File: config.mk
export PLATFORM = ihp-sg13g2
export DESIGN_NAME = multicycle_ctrl
export DESIGN_NICKNAME = d
export VERILOG_FILES = /design/src/rtl/multicycle_ctrl.sv
export SDC_FILE = /design/constraint.sdc
export NUM_CORES = 1
export LEC_CHECK = 0
export BUFFER_PORTS_ARGS = -buffer_cell sg13g2_buf_1
export CORE_AREA = 24 24 127 130
export DETAILED_ROUTE_END_ITERATION = 10
export DIE_AREA = 0 0 151 154
export PLACE_DENSITY = 0.85
export SLEW_MARGIN = 20
export SYNTH_ARGS = -nofsm -noshare
export SYNTH_HDL_FRONTEND = slang
export SYNTH_SLANG_ARGS = --single-unit
File: constraint.sdc
create_clock -name clk -period 1.9 [get_ports clk]
set_input_delay 0.38 -clock clk [delete_from_list [all_inputs] [get_ports clk]]
set_output_delay 0.38 -clock clk [all_outputs]
set_load 0.05 [all_outputs]
File: src/rtl/multicycle_ctrl.sv
// Control FSM for the shared multicycle MIPS-subset datapath: sequences fetch,
// decode, execute, memory and writeback, with a memory watchdog and sticky trap.
module multicycle_ctrl #(
    parameter int RET_W   = 32,
    parameter int TIMEOUT = 16
) (
    input  logic             clk,
    input  logic             rst_n,
    input  logic [5:0]       opcode,
    input  logic [5:0]       funct,
    input  logic             zero,
    input  logic             mem_ready,
    output logic             pc_write,
    output logic             ir_write,
    output logic             iord,
    output logic             mem_read,
    output logic             mem_write,
    output logic             reg_write,
    output logic [1:0]       reg_dst,
    output logic [1:0]       wb_sel,
    output logic             alu_src_a,
    output logic [1:0]       alu_src_b,
    output logic             ext_sel,
    output logic [3:0]       alu_op,
    output logic [1:0]       pc_source,
    output logic [3:0]       state,
    output logic             trap,
    output logic [1:0]       trap_cause,
    output logic [RET_W-1:0] retired
);

    typedef enum logic [3:0] {
        S_RESET    = 4'd0,
        S_FETCH    = 4'd1,
        S_DECODE   = 4'd2,
        S_MEM_ADDR = 4'd3,
        S_MEM_RD   = 4'd4,
        S_MEM_WB   = 4'd5,
        S_MEM_WR   = 4'd6,
        S_R_EXEC   = 4'd7,
        S_R_WB     = 4'd8,
        S_I_EXEC   = 4'd9,
        S_I_WB     = 4'd10,
        S_BRANCH   = 4'd11,
        S_JUMP     = 4'd12,
        S_TRAP     = 4'd13
    } state_t;

    localparam logic [5:0] OP_RTYPE = 6'b000000;
    localparam logic [5:0] OP_LW    = 6'b100011;
    localparam logic [5:0] OP_SW    = 6'b101011;
    localparam logic [5:0] OP_ADDI  = 6'b001000;
    localparam logic [5:0] OP_ANDI  = 6'b001100;
    localparam logic [5:0] OP_ORI   = 6'b001101;
    localparam logic [5:0] OP_BEQ   = 6'b000100;
    localparam logic [5:0] OP_BNE   = 6'b000101;
    localparam logic [5:0] OP_J     = 6'b000010;
    localparam logic [5:0] OP_JAL   = 6'b000011;

    localparam logic [5:0] FN_ADD = 6'b100000;
    localparam logic [5:0] FN_SUB = 6'b100010;
    localparam logic [5:0] FN_AND = 6'b100100;
    localparam logic [5:0] FN_OR  = 6'b100101;
    localparam logic [5:0] FN_SLT = 6'b101010;

    localparam logic [3:0] ALU_ADD = 4'd0;
    localparam logic [3:0] ALU_SUB = 4'd1;
    localparam logic [3:0] ALU_AND = 4'd2;
    localparam logic [3:0] ALU_OR  = 4'd3;
    localparam logic [3:0] ALU_SLT = 4'd4;

    localparam logic [1:0] CAUSE_NONE    = 2'b00;
    localparam logic [1:0] CAUSE_ILLEGAL = 2'b01;
    localparam logic [1:0] CAUSE_TIMEOUT = 2'b10;

    // Count value held during the last permitted waiting cycle.
    localparam logic [7:0] WD_LIMIT = 8'(TIMEOUT - 1);

    function automatic logic funct_legal(input logic [5:0] fn);
        case (fn)
            FN_ADD, FN_SUB, FN_AND, FN_OR, FN_SLT: return 1'b1;
            default:                               return 1'b0;
        endcase
    endfunction

    function automatic logic [3:0] funct_alu_op(input logic [5:0] fn);
        case (fn)
            FN_ADD:  return ALU_ADD;
            FN_SUB:  return ALU_SUB;
            FN_AND:  return ALU_AND;
            FN_OR:   return ALU_OR;
            FN_SLT:  return ALU_SLT;
            default: return ALU_ADD;
        endcase
    endfunction

    function automatic state_t dispatch(input logic [5:0] op);
        case (op)
            OP_RTYPE:               return S_R_EXEC;
            OP_LW, OP_SW:           return S_MEM_ADDR;
            OP_ADDI, OP_ANDI, OP_ORI: return S_I_EXEC;
            OP_BEQ, OP_BNE:         return S_BRANCH;
            OP_J, OP_JAL:           return S_JUMP;
            default:                return S_TRAP;
        endcase
    endfunction

    state_t           state_r;
    state_t           state_nx_s;
    logic [5:0]       op_q_r;
    logic [5:0]       fn_q_r;
    logic [7:0]       wd_r;
    logic [7:0]       wd_nx_s;
    logic             wd_hit_s;
    logic [1:0]       cause_nx_s;
    logic             retire_s;
    logic             trap_r;
    logic [1:0]       trap_cause_r;
    logic [RET_W-1:0] retired_r;

    assign wd_hit_s = (wd_r >= WD_LIMIT);

    // Next-state, watchdog and trap-cause selection.
    always_comb begin
        state_nx_s = state_r;
        wd_nx_s    = 8'd0;
        cause_nx_s = CAUSE_NONE;
        case (state_r)
            S_RESET:    state_nx_s = S_FETCH;
            S_FETCH, S_MEM_RD, S_MEM_WR: begin
                if (mem_ready) begin
                    if (state_r == S_FETCH) begin
                        state_nx_s = S_DECODE;
                    end else if (state_r == S_MEM_RD) begin
                        state_nx_s = S_MEM_WB;
                    end else begin
                        state_nx_s = S_FETCH;
                    end
                end else if (wd_hit_s) begin
                    state_nx_s = S_TRAP;
                    cause_nx_s = CAUSE_TIMEOUT;
                end else begin
                    wd_nx_s = wd_r + 8'd1;
                end
            end
            S_DECODE: begin
                state_nx_s = dispatch(opcode);
                cause_nx_s = (dispatch(opcode) == S_TRAP) ? CAUSE_ILLEGAL : CAUSE_NONE;
            end
            S_MEM_ADDR: state_nx_s = (op_q_r == OP_SW) ? S_MEM_WR : S_MEM_RD;
            S_R_EXEC: begin
                if (funct_legal(fn_q_r)) begin
                    state_nx_s = S_R_WB;
                end else begin
                    state_nx_s = S_TRAP;
                    cause_nx_s = CAUSE_ILLEGAL;
                end
            end
            S_I_EXEC:   state_nx_s = S_I_WB;
            S_MEM_WB, S_R_WB, S_I_WB, S_BRANCH, S_JUMP: state_nx_s = S_FETCH;
            S_TRAP:     state_nx_s = S_TRAP;
            default: begin
                state_nx_s = S_TRAP;
                cause_nx_s = CAUSE_ILLEGAL;
            end
        endcase
    end

    // A completed instruction is one that re-enters FETCH from anywhere but RESET.
    assign retire_s = (state_nx_s == S_FETCH) && (state_r != S_FETCH) && (state_r != S_RESET);

    // State register, instruction latch, watchdog, trap flags and retire counter.
    always_ff @(posedge clk or negedge rst_n) begin
        if (!rst_n) begin
            state_r      <= S_RESET;
            op_q_r       <= 6'd0;
            fn_q_r       <= 6'd0;
            wd_r         <= 8'd0;
            trap_r       <= 1'b0;
            trap_cause_r <= CAUSE_NONE;
            retired_r    <= '0;
        end else begin
            state_r <= state_nx_s;
            wd_r    <= wd_nx_s;
            if (state_r == S_DECODE) begin
                op_q_r <= opcode;
                fn_q_r <= funct;
            end else begin
                op_q_r <= op_q_r;
                fn_q_r <= fn_q_r;
            end
            if ((state_nx_s == S_TRAP) && (state_r != S_TRAP)) begin
                trap_r       <= 1'b1;
                trap_cause_r <= cause_nx_s;
            end else begin
                trap_r       <= trap_r;
                trap_cause_r <= trap_cause_r;
            end
            if (retire_s) begin
                retired_r <= retired_r + RET_W'(1);
            end else begin
                retired_r <= retired_r;
            end
        end
    end

    // Datapath controls decoded from the state register and latched opcode/funct.
    always_comb begin
        pc_write  = 1'b0;
        ir_write  = 1'b0;
        iord      = 1'b0;
        mem_read  = 1'b0;
        mem_write = 1'b0;
        reg_write = 1'b0;
        reg_dst   = 2'b00;
        wb_sel    = 2'b00;
        alu_src_a = 1'b0;
        alu_src_b = 2'b00;
        ext_sel   = 1'b0;
        alu_op    = ALU_ADD;
        pc_source = 2'b00;
        case (state_r)
            S_FETCH: begin
                mem_read  = 1'b1;
                alu_src_b = 2'b01;
                ir_write  = mem_ready;
                pc_write  = mem_ready;
            end
            S_DECODE:   alu_src_b = 2'b11;
            S_MEM_ADDR: begin
                alu_src_a = 1'b1;
                alu_src_b = 2'b10;
            end
            S_MEM_RD: begin
                mem_read = 1'b1;
                iord     = 1'b1;
            end
            S_MEM_WB: begin
                reg_write = 1'b1;
                wb_sel    = 2'b01;
            end
            S_MEM_WR: begin
                mem_write = 1'b1;
                iord      = 1'b1;
            end
            S_R_EXEC: begin
                alu_src_a = 1'b1;
                alu_op    = funct_alu_op(fn_q_r);
            end
            S_R_WB: begin
                reg_write = 1'b1;
                reg_dst   = 2'b01;
            end
            S_I_EXEC: begin
                alu_src_a = 1'b1;
                alu_src_b = 2'b10;
                case (op_q_r)
                    OP_ANDI: begin
                        ext_sel = 1'b1;
                        alu_op  = ALU_AND;
                    end
                    OP_ORI: begin
                        ext_sel = 1'b1;
                        alu_op  = ALU_OR;
                    end
                    default: begin
                        ext_sel = 1'b0;
                        alu_op  = ALU_ADD;
                    end
                endcase
            end
            S_I_WB:     reg_write = 1'b1;
            S_BRANCH: begin
                alu_src_a = 1'b1;
                alu_op    = ALU_SUB;
                pc_source = 2'b01;
                pc_write  = (op_q_r == OP_BNE) ? ~zero : zero;
            end
            S_JUMP: begin
                pc_write  = 1'b1;
                pc_source = 2'b10;
                // PC already holds PC+4 here, so jal links it straight into r31.
                reg_write = (op_q_r == OP_JAL);
                reg_dst   = (op_q_r == OP_JAL) ? 2'b10 : 2'b00;
                wb_sel    = (op_q_r == OP_JAL) ? 2'b10 : 2'b00;
            end
            default: pc_write = 1'b0;
        endcase
    end

    assign state      = state_r;
    assign trap       = trap_r;
    assign trap_cause = trap_cause_r;
    assign retired    = retired_r;

endmodule

==> run metrics, run 1 <==
Crit. End Element flop; Final ANT Viol Nets 0; H-tree depth 3; Starting Density 0.542; Cells after Synth 331; RSZ-0062 raised after global routing false; commonest non-fill, non-tap cell in the layout buf_1; clock network power share 0.106; Clk pin slew, worst setup/hold paths 0.05 ns; vias per inst 6.08; final design utilization 0.616; DR WL/cell 25.4 um; dpl ws -0.0648 ns; Startpoint Class flop; placed cell area 6300 um2; die extent in y 154 um; post-route cell area 6450 um2; nets 447; GRT Util Overall 0.0652; Final Wtd Congestion 0.533; CTS Buf Count 9; share of cells above drive strength 1 0.0953; vias in the first global route 2715; Setup CP Type flop to flop; worst IR drop on VDD 8210 uV; later-pin clock latency in the skew report 0.23 ns; max_cap viols 0; Reg area 2700 um2; WL final 10900 um; combined area of the multi-input logic cells 2650 um2; first-pass GRT wire length 17400 um; Mapped Nets 347; share of the synthesized area in the top cell type 0.474; Fin. Hold Viols 0; Final WS setup 0.110 ns; pins over their fanout limit 0; Synth Cell Area 5680 um2; drt initial violations 155; Worst Path Required 2.00 ns; commonest non-fill, non-tap cells in the layout buf_1 (95), dfrbpq_1 (54), inv_1 (28), nand2_1 (23), nor3_1 (23); Post-Syn Area per Cell 17.2 um2; filler cell count 540; Achievable Freq 559 MHz; io pins 75; Tapcell Cnt 0; die area 23300 um2; run status completed; Yosys reg bits 55; worst clock skew 0.00510 ns; First-pass DRT Iterations 4; Final Slew Violations 0; Congestion Overflow GR 0; HPWL Detailed 9050 um; Final Hold Slack 0.290 ns; synth warn 1; area grow syn2layout 13.5%; Max Fanout on Critical Path 8; post-synthesis cell type count 34; Tmin final 1.79 ns; Std-Cell Rows 27; CTS Buffer Depth 2; antenna violations before repair 0; crit path DAT 1.89 ns; Ant. Diodes 0; LEAKAGE 282 nW; Core ar. 10500 um2; port bufs 73; count of hold-fix buffers inserted at cts 0; HP Class flop to flop; CTS tree built; largest net degree at the start of global routing 9; via count 2614; Slew Limit Headroom 0.868; Int Pwr 2.53 mW; Comb power frac 0.360; part of the power in registers 0.534; Worst-Margin Slew 0.331 ns; clk sink count 55; clock root cell buf_4; period utilization 0.942; Net Sw Power 1.31 mW; Synth area leaders dfrbpq_1 (47%), nor4_2 (6.1%), xor2_1 (5.6%); power per cell area 596 nW/um2; switching share of power 0.342; endpoints failing setup 0; Post-route DRC 0; area leader, netlist dfrbpq_1; Pwr Total 3.84 mW; sequential fraction of the synthesis area 0.474; Die Wd 151 um
[critical path, cell delays in order, from the launching register on]
cell	delay, ns
dfrbpq_1	0.29
inv_4	0.08
nor4_2	0.15
o21ai_1	0.11
a221oi_1	0.21
nand4_1	0.19
buf_8	0.13
buf_2	0.14
nor4_2	0.19
xor2_1	0.16
[power groups by stage]
stage / sequential, mW / clock [mW] / combinational, mW
final: 2.05 / 0.407 / 1.38
after detailed placement: 2.07 / 0 / 1.37
after CTS: 2.05 / 0.422 / 1.38
after global routing: 2.08 / 0.468 / 1.51
after floorplan: 2.22 / 0 / 0.916
after global placement: 2.06 / 0 / 1.35
[path summary, 6_finish.rpt]
kind / from / to / slack (ns) / depth (start not counted)
min in group asynchronous: rst_n / retired[27]$_DFFE_PN0P_ / 0.46 / 1
worst max register to register: state[2]$_DFF_PN0_ / retired[21]$_DFFE_PN0P_ / 0.11 / 9
worst max-delay path: state[2]$_DFF_PN0_ / retired[21]$_DFFE_PN0P_ / 0.11 / 9
max in group asynchronous: rst_n / state[3]$_DFF_PN0_ / 0.92 / 3
worst min-delay path: retired[8]$_DFFE_PN0P_ / retired[8]$_DFFE_PN0P_ / 0.29 / 1
worst min register to register: retired[8]$_DFFE_PN0P_ / retired[8]$_DFFE_PN0P_ / 0.29 / 1
[registers in the layout (all words and copies together) (netlist names)]
name        count
fn_q_r          6
op_q_r          6
retired        32
state           4
trap            1
trap_cause      2
wd_r            4
[per-layer routing]
metal / vias to the layer above / routed length, um / GRT usage
Metal1: 1378 / - / -
Metal2: 1189 / 5730 / 0.169
Metal3: 45 / 4960 / 0.0987
Metal4: 2 / 243 / 0
Metal5: - / 5 / 0
[through the flow]
| step | cells | setup TNS, ns |
|---|---|---|
| 6_report | 430 | 0 |
| 4_1_cts | 429 | 0 |
| 3_5_place_dp | 418 | -0.185 |
| 3_3_place_gp | 418 | 0 |
| 2_1_floorplan | 331 | 0 |
| 5_1_grt | 430 | 0 |
[layout make-up]
cell class | count | area share
flip-flops and latches | 55 | 0.418
multi-input cells | 231 | 0.411
repair buffers | 105 | 0.125
inverters | 28 | 0.0245
clock buffers | 9 | 0.0202
tie cells | 1 | 0.00112
clock inverters | 1 | 0.000843
[logic make-up after synthesis]
kind of cell / share of synthesized area
compound gates: 0.0600
mux: 0.0319
xor+xnor: 0.0945
buf+inv: 0.0606
simple gates: 0.278
other cells: 0.00128
flops: 0.474
[synth_stat cells]
cell,number
dfrbpq_1,55
inv_1,27
nand2_1,23
nor3_1,23
nor2_1,22
xor2_1,22
nor4_2,16
xnor2_1,15
nand3_1,13
o21ai_1,13
nand2b_1,11
mux2_1,10
nand4_1,10
a21o_1,7
a21oi_1,6
and2_1,6
nor4_1,6
buf_1,5
buf_2,5
nor2b_1,5
or2_1,5
a221oi_1,4
buf_4,4
nand3b_1,4
a22oi_1,2
and3_1,2
buf_8,2
or3_1,2
and4_1,1
inv_4,1
nand2_2,1
nor3_2,1
or4_1,1
tielo,1
[what timing repair did]
| item | 4_1_cts | 5_1_grt |
|---|---|---|
| setup buffers | 1 | 1 |
| cloned | 0 | 0 |
| endpoints found under the setup margin | 1 | 4 |
| resized for setup | 0 | 4 |
| pin swaps | 1 | 2 |
Note: power is estimated with default switching activity, not from simulation.
==> run 2: changes to the inputs <==
CORE_AREA = 24 24 157 107   (was 24 24 127 130)
DIE_AREA = 0 0 181 131   (was 0 0 151 154)
PLACE_DENSITY = 0.78   (was 0.85)
==> run 2 against run 1 <==
Against the previous run: largest cell class unchanged; clock skew is 0.0014 ns higher; via count increased by 2.9%; largest power group unchanged; total power increased by 2.4%; critical path type unchanged.
==> run metrics, run 2 (synthesis gave the netlist of run 1 again) <==
run status completed; Worst Path Required 2.00 ns; First-pass DRT Iterations 4; first-pass GRT wire length 17500 um; Achievable Freq 555 MHz; Crit. End Element flop; commonest non-fill, non-tap cell in the layout buf_1; later-pin clock latency in the skew report 0.23 ns; CTS tree built; Slew Limit Headroom 0.891; die extent in y 131 um; max reg flops 32; Setup CP Type flop to flop; WL final 11300 um; antenna violations before repair 0; final design utilization 0.619; area grow syn2layout 14.9%; largest net degree at the start of global routing 9; GRT Util Overall 0.0629; DR WL/cell 25.8 um; crit path DAT 1.90 ns; clock root cell buf_4; pins over their fanout limit 0; Congestion Overflow GR 0; Worst-Margin Slew 0.273 ns; Final WS setup 0.0973 ns; commonest non-fill, non-tap cells in the layout buf_1 (107), dfrbpq_1 (54), inv_1 (28), nand2_1 (23); buffer and inverter count on the worst path 3; worst IR drop on VDD 6990 uV; count of hold-fix buffers inserted at cts 0; placed insts 428; CP top delay family simple AND/OR/NAND/NOR gates; Post-route DRC 0; Final Wtd Congestion 0.518; H-tree depth 3; vias per inst 6.12; endpoints failing setup 0; drt initial violations 217; Tmin final 1.80 ns; HPWL Detailed 9360 um; critical path's slowest cell dfrbpq_1; max_cap viols 0; Starting Density 0.539; nets 457; power per cell area 603 nW/um2; via count 2691; dpl ws -0.0334 ns; io pins 75; Core ar. 10600 um2; post-route cell area 6530 um2; Final Slew Violations 0; clk sink count 55; Ant. Diodes 0; most frequent cell on the critical path buf_2; Final Hold Slack 0.286 ns; CP max stage delay 0.24 ns; Die Wd 181 um; worst clock skew 0.00650 ns; share of cells above drive strength 1 0.0909; Final ANT Viol Nets 0; HP Class flop to flop; Pwr Total 3.94 mW; Clk pin slew, worst setup/hold paths 0.05 ns; crit path cell chain buf_2, nor2_1, nor3_1, a221oi_1, and2_1, nand4_1, buf_8, buf_2, nor4_2, xor2_1; die area 23700 um2; Max Fanout on Critical Path 8; CTS Buffer Depth 2; placed cell area 6370 um2; period utilization 0.949; RSZ-0062 raised after global routing false; setup TNS 0 ns; filler cell count 526; LEAKAGE 286 nW; CTS Buf Count 9; Startpoint Class flop; Tapcell Cnt 0; port bufs 73; final std cells w/o fill 440; Std-Cell Rows 21; vias in the first global route 2795; Fin. Hold Viols 0
-- run 2: routing by layer --
metal	track usage	vias up	wire length [um]
Metal5	0	-	0
Metal3	0.107	71	5240
Metal1	-	1401	-
Metal4	0.000376	0	286
Metal2	0.149	1219	5810
-- run 2: final timing paths --
check	startpoint	to	slack, ns	depth (start not counted)
max in group asynchronous	rst_n	state[1]$_DFF_PN0_	1.02	3
min reg2reg	retired[31]$_DFFE_PN0P_	retired[31]$_DFFE_PN0P_	0.29	1
max	state[3]$_DFF_PN0_	retired[10]$_DFFE_PN0P_	0.1	10
min	retired[31]$_DFFE_PN0P_	retired[31]$_DFFE_PN0P_	0.29	1
max reg2reg	state[3]$_DFF_PN0_	retired[10]$_DFFE_PN0P_	0.1	10
min in group asynchronous	rst_n	retired[15]$_DFFE_PN0P_	0.36	1
-- run 2: layout make-up --
class	instances	area [um2]	share of cell area
Clock buffer	9	131	0.0200
Timing Repair Buffer	115	878	0.134
Multi-Input combinational cell	231	2660	0.407
Tie cell	1	7.26	0.00111
Sequential cell	55	2700	0.413
Inverter	28	158	0.0242
Clock inverter	1	5.44	0.000833
-- run 2: timing repair --
item,4_1_cts,5_1_grt
cloned,0,0
setup buffers,0,2
pin swaps,0,3
setup endpoints to repair,1,29
gates resized for setup,1,4
endpoints found under the hold margin,0,0
-- run 2: worst register-to-register path, delay by kind of cell, from the launching register on --
kind	cells	stage delay, ns
AND/OR/NAND/NOR	5	0.75
XOR/XNOR	1	0.14
buffers and inverters	3	0.39
flip-flops	1	0.24
AO/OA/AOI/OAI	1	0.14
-- run 2: power by group --
group | internal [mW] | switching [mW] | total, mW
registers | 1.89 | 0.172 | 2.07
logic | 0.498 | 0.967 | 1.47
clock network | 0.176 | 0.230 | 0.407
==> run 3: changes to the inputs <==
CORE_AREA = 24 24 220 145   (was 24 24 157 107)
DIE_AREA = 0 0 244 169   (was 0 0 181 131)
PLACE_DENSITY = 0.39   (was 0.78)
==> run 3 against run 2 <==
Against the previous run: global-route usage decreased by 1.9 points; clock skew decreased by 0.0036 ns; final area increased by 2.6%; hold slack lost 0.0069 ns; highest routed layer unchanged.
==> run metrics, run 3 (synthesis gave the netlist of run 1 again) <==
Congestion Overflow GR 0; drt initial violations 136; share of cells above drive strength 1 0.117; First-pass DRT Iterations 4; endpoints failing setup 0; Tmin final 1.77 ns; Fin. Hold Viols 0; commonest non-fill, non-tap cell in the layout buf_1; Final ANT Viol Nets 0; Starting Density 0.248; area grow syn2layout 18.0%; later-pin clock latency in the skew report 0.18 ns; HPWL Detailed 10700 um; largest net degree at the start of global routing 9; clk sink count 55; buffer and inverter count on the worst path 3; power per cell area 633 nW/um2; hold path depth 1; Crit. End Element flop; Worst Path Required 1.95 ns; CTS Buffer Depth 2; nets 463; io pins 75; vias in the first global route 2836; max reg flops 32; H-tree depth 3; crit path DAT 1.82 ns; commonest non-fill, non-tap cells in the layout buf_1 (106), dfrbpq_1 (50), inv_1 (28), nand2_1 (23), nor3_1 (23); CP top delay family simple AND/OR/NAND/NOR gates; count of hold-fix buffers inserted at cts 0; pins over their fanout limit 0; Slew Limit Headroom 0.839; period utilization 0.931; CTS tree built; final design utilization 0.292; run status completed; Setup CP Type input pin to flop; CP max stage delay 0.23 ns; GRT Util Overall 0.0438; worst clock skew 0.00293 ns; Std-Cell Rows 31; max_cap viols 0; via count 2601; Reg2Reg Depth 9; RSZ-0062 raised after global routing false; Ant. Diodes 0; Worst-Margin Slew 0.403 ns; vias per inst 5.83; Final Wtd Congestion 0.471; Crit. path cell count 10; critical path's slowest cell nand4_1; Final Slew Violations 0; Core ar. 22900 um2; worst IR drop on VDD 5480 uV; crit path cell chain buf_1, nor2b_1, a22oi_1, a21o_1, a221oi_1, nand4_1, buf_8, buf_4, nor4_2, xor2_1; placed insts 433; port bufs 73; Tapcell Cnt 0; LEAKAGE 1040 nW; final std cells w/o fill 446; Achievable Freq 565 MHz; Final Hold Slack 0.279 ns; die area 41200 um2; Startpoint Class input pin; Clk pin slew, worst setup/hold paths 0.03 ns; DR WL/cell 29.5 um; HP Class flop to flop; CTS Buf Count 9; antenna violations before repair 0; clock root cell buf_8; first-pass GRT wire length 20100 um; die extent in y 169 um; Die Wd 244 um; WL final 13100 um; Post-route DRC 0; Max Fanout on Critical Path 8
run 3: cell count changes in the layout (fill, tap and decap cells not counted), moves of 4 or more:
cell	change
buf_8	+9
buf_4	-6
buf_2	+4
dfrbpq_1	-4
dfrbpq_2	+4
run 3: routing by layer:
metal,GRT usage,vias to the layer above,routed length [um],part of all wire
Metal1,-,1405,-,-
Metal2,0.0988,1163,6580,0.50
Metal3,0.0781,33,6430,0.49
Metal4,0,0,127,0.0097
Metal5,0,-,0,0
run 3: layout make-up:
cell class	instances	area (um2)
clock buffer	9	212
clock inverter	1	5.44
fill	1566	16200
inverter	28	158
multi-input combinational	231	2670
sequential	55	2700
tie	1	7.26
timing repair buffer	121	951
run 3: path summary, 6_finish.rpt:
kind / start / slack, ns / endpoint
setup / recovery: opcode[0] / 0.13 / retired[8]$_DFFE_PN0P_
hold / removal: trap$_DFFE_PN0P_ / 0.28 / trap$_DFFE_PN0P_
setup reg to reg: fn_q_r[1]$_DFFE_PN0P_ / 0.16 / retired[8]$_DFFE_PN0P_
hold reg to reg: trap$_DFFE_PN0P_ / 0.28 / trap$_DFFE_PN0P_
max in group asynchronous: rst_n / 0.91 / fn_q_r[3]$_DFFE_PN0P_
min in group asynchronous: rst_n / 0.45 / retired[17]$_DFFE_PN0P_
run 3: repair_timing:
item,in CTS,in global routing
endpoints found under the hold margin,0,0
setup endpoints to repair,0,31
setup buffers,0,3
gates resized for setup,0,14
run 3: where the power goes:
part           switching (mW)  internal (mW)
combinational           0.991          0.537
clock                   0.285          0.351
sequential              0.171           1.91
run 3: stage by stage:
stage | worst slack [ns] | total power, mW | instance area, um2 | TNS (ns)
2_1_floorplan | 0.0279 | 3.13 | 5700 | 0
3_3_place_gp | -0.0260 | 3.58 | 6410 | -0.331
3_5_place_dp | -0.0496 | 3.57 | 6410 | -0.705
4_1_cts | 0.00604 | 4.23 | 6630 | 0
5_1_grt | 0.00418 | 4.51 | 6710 | 0
6_report | 0.131 | 4.24 | 6710 | 0
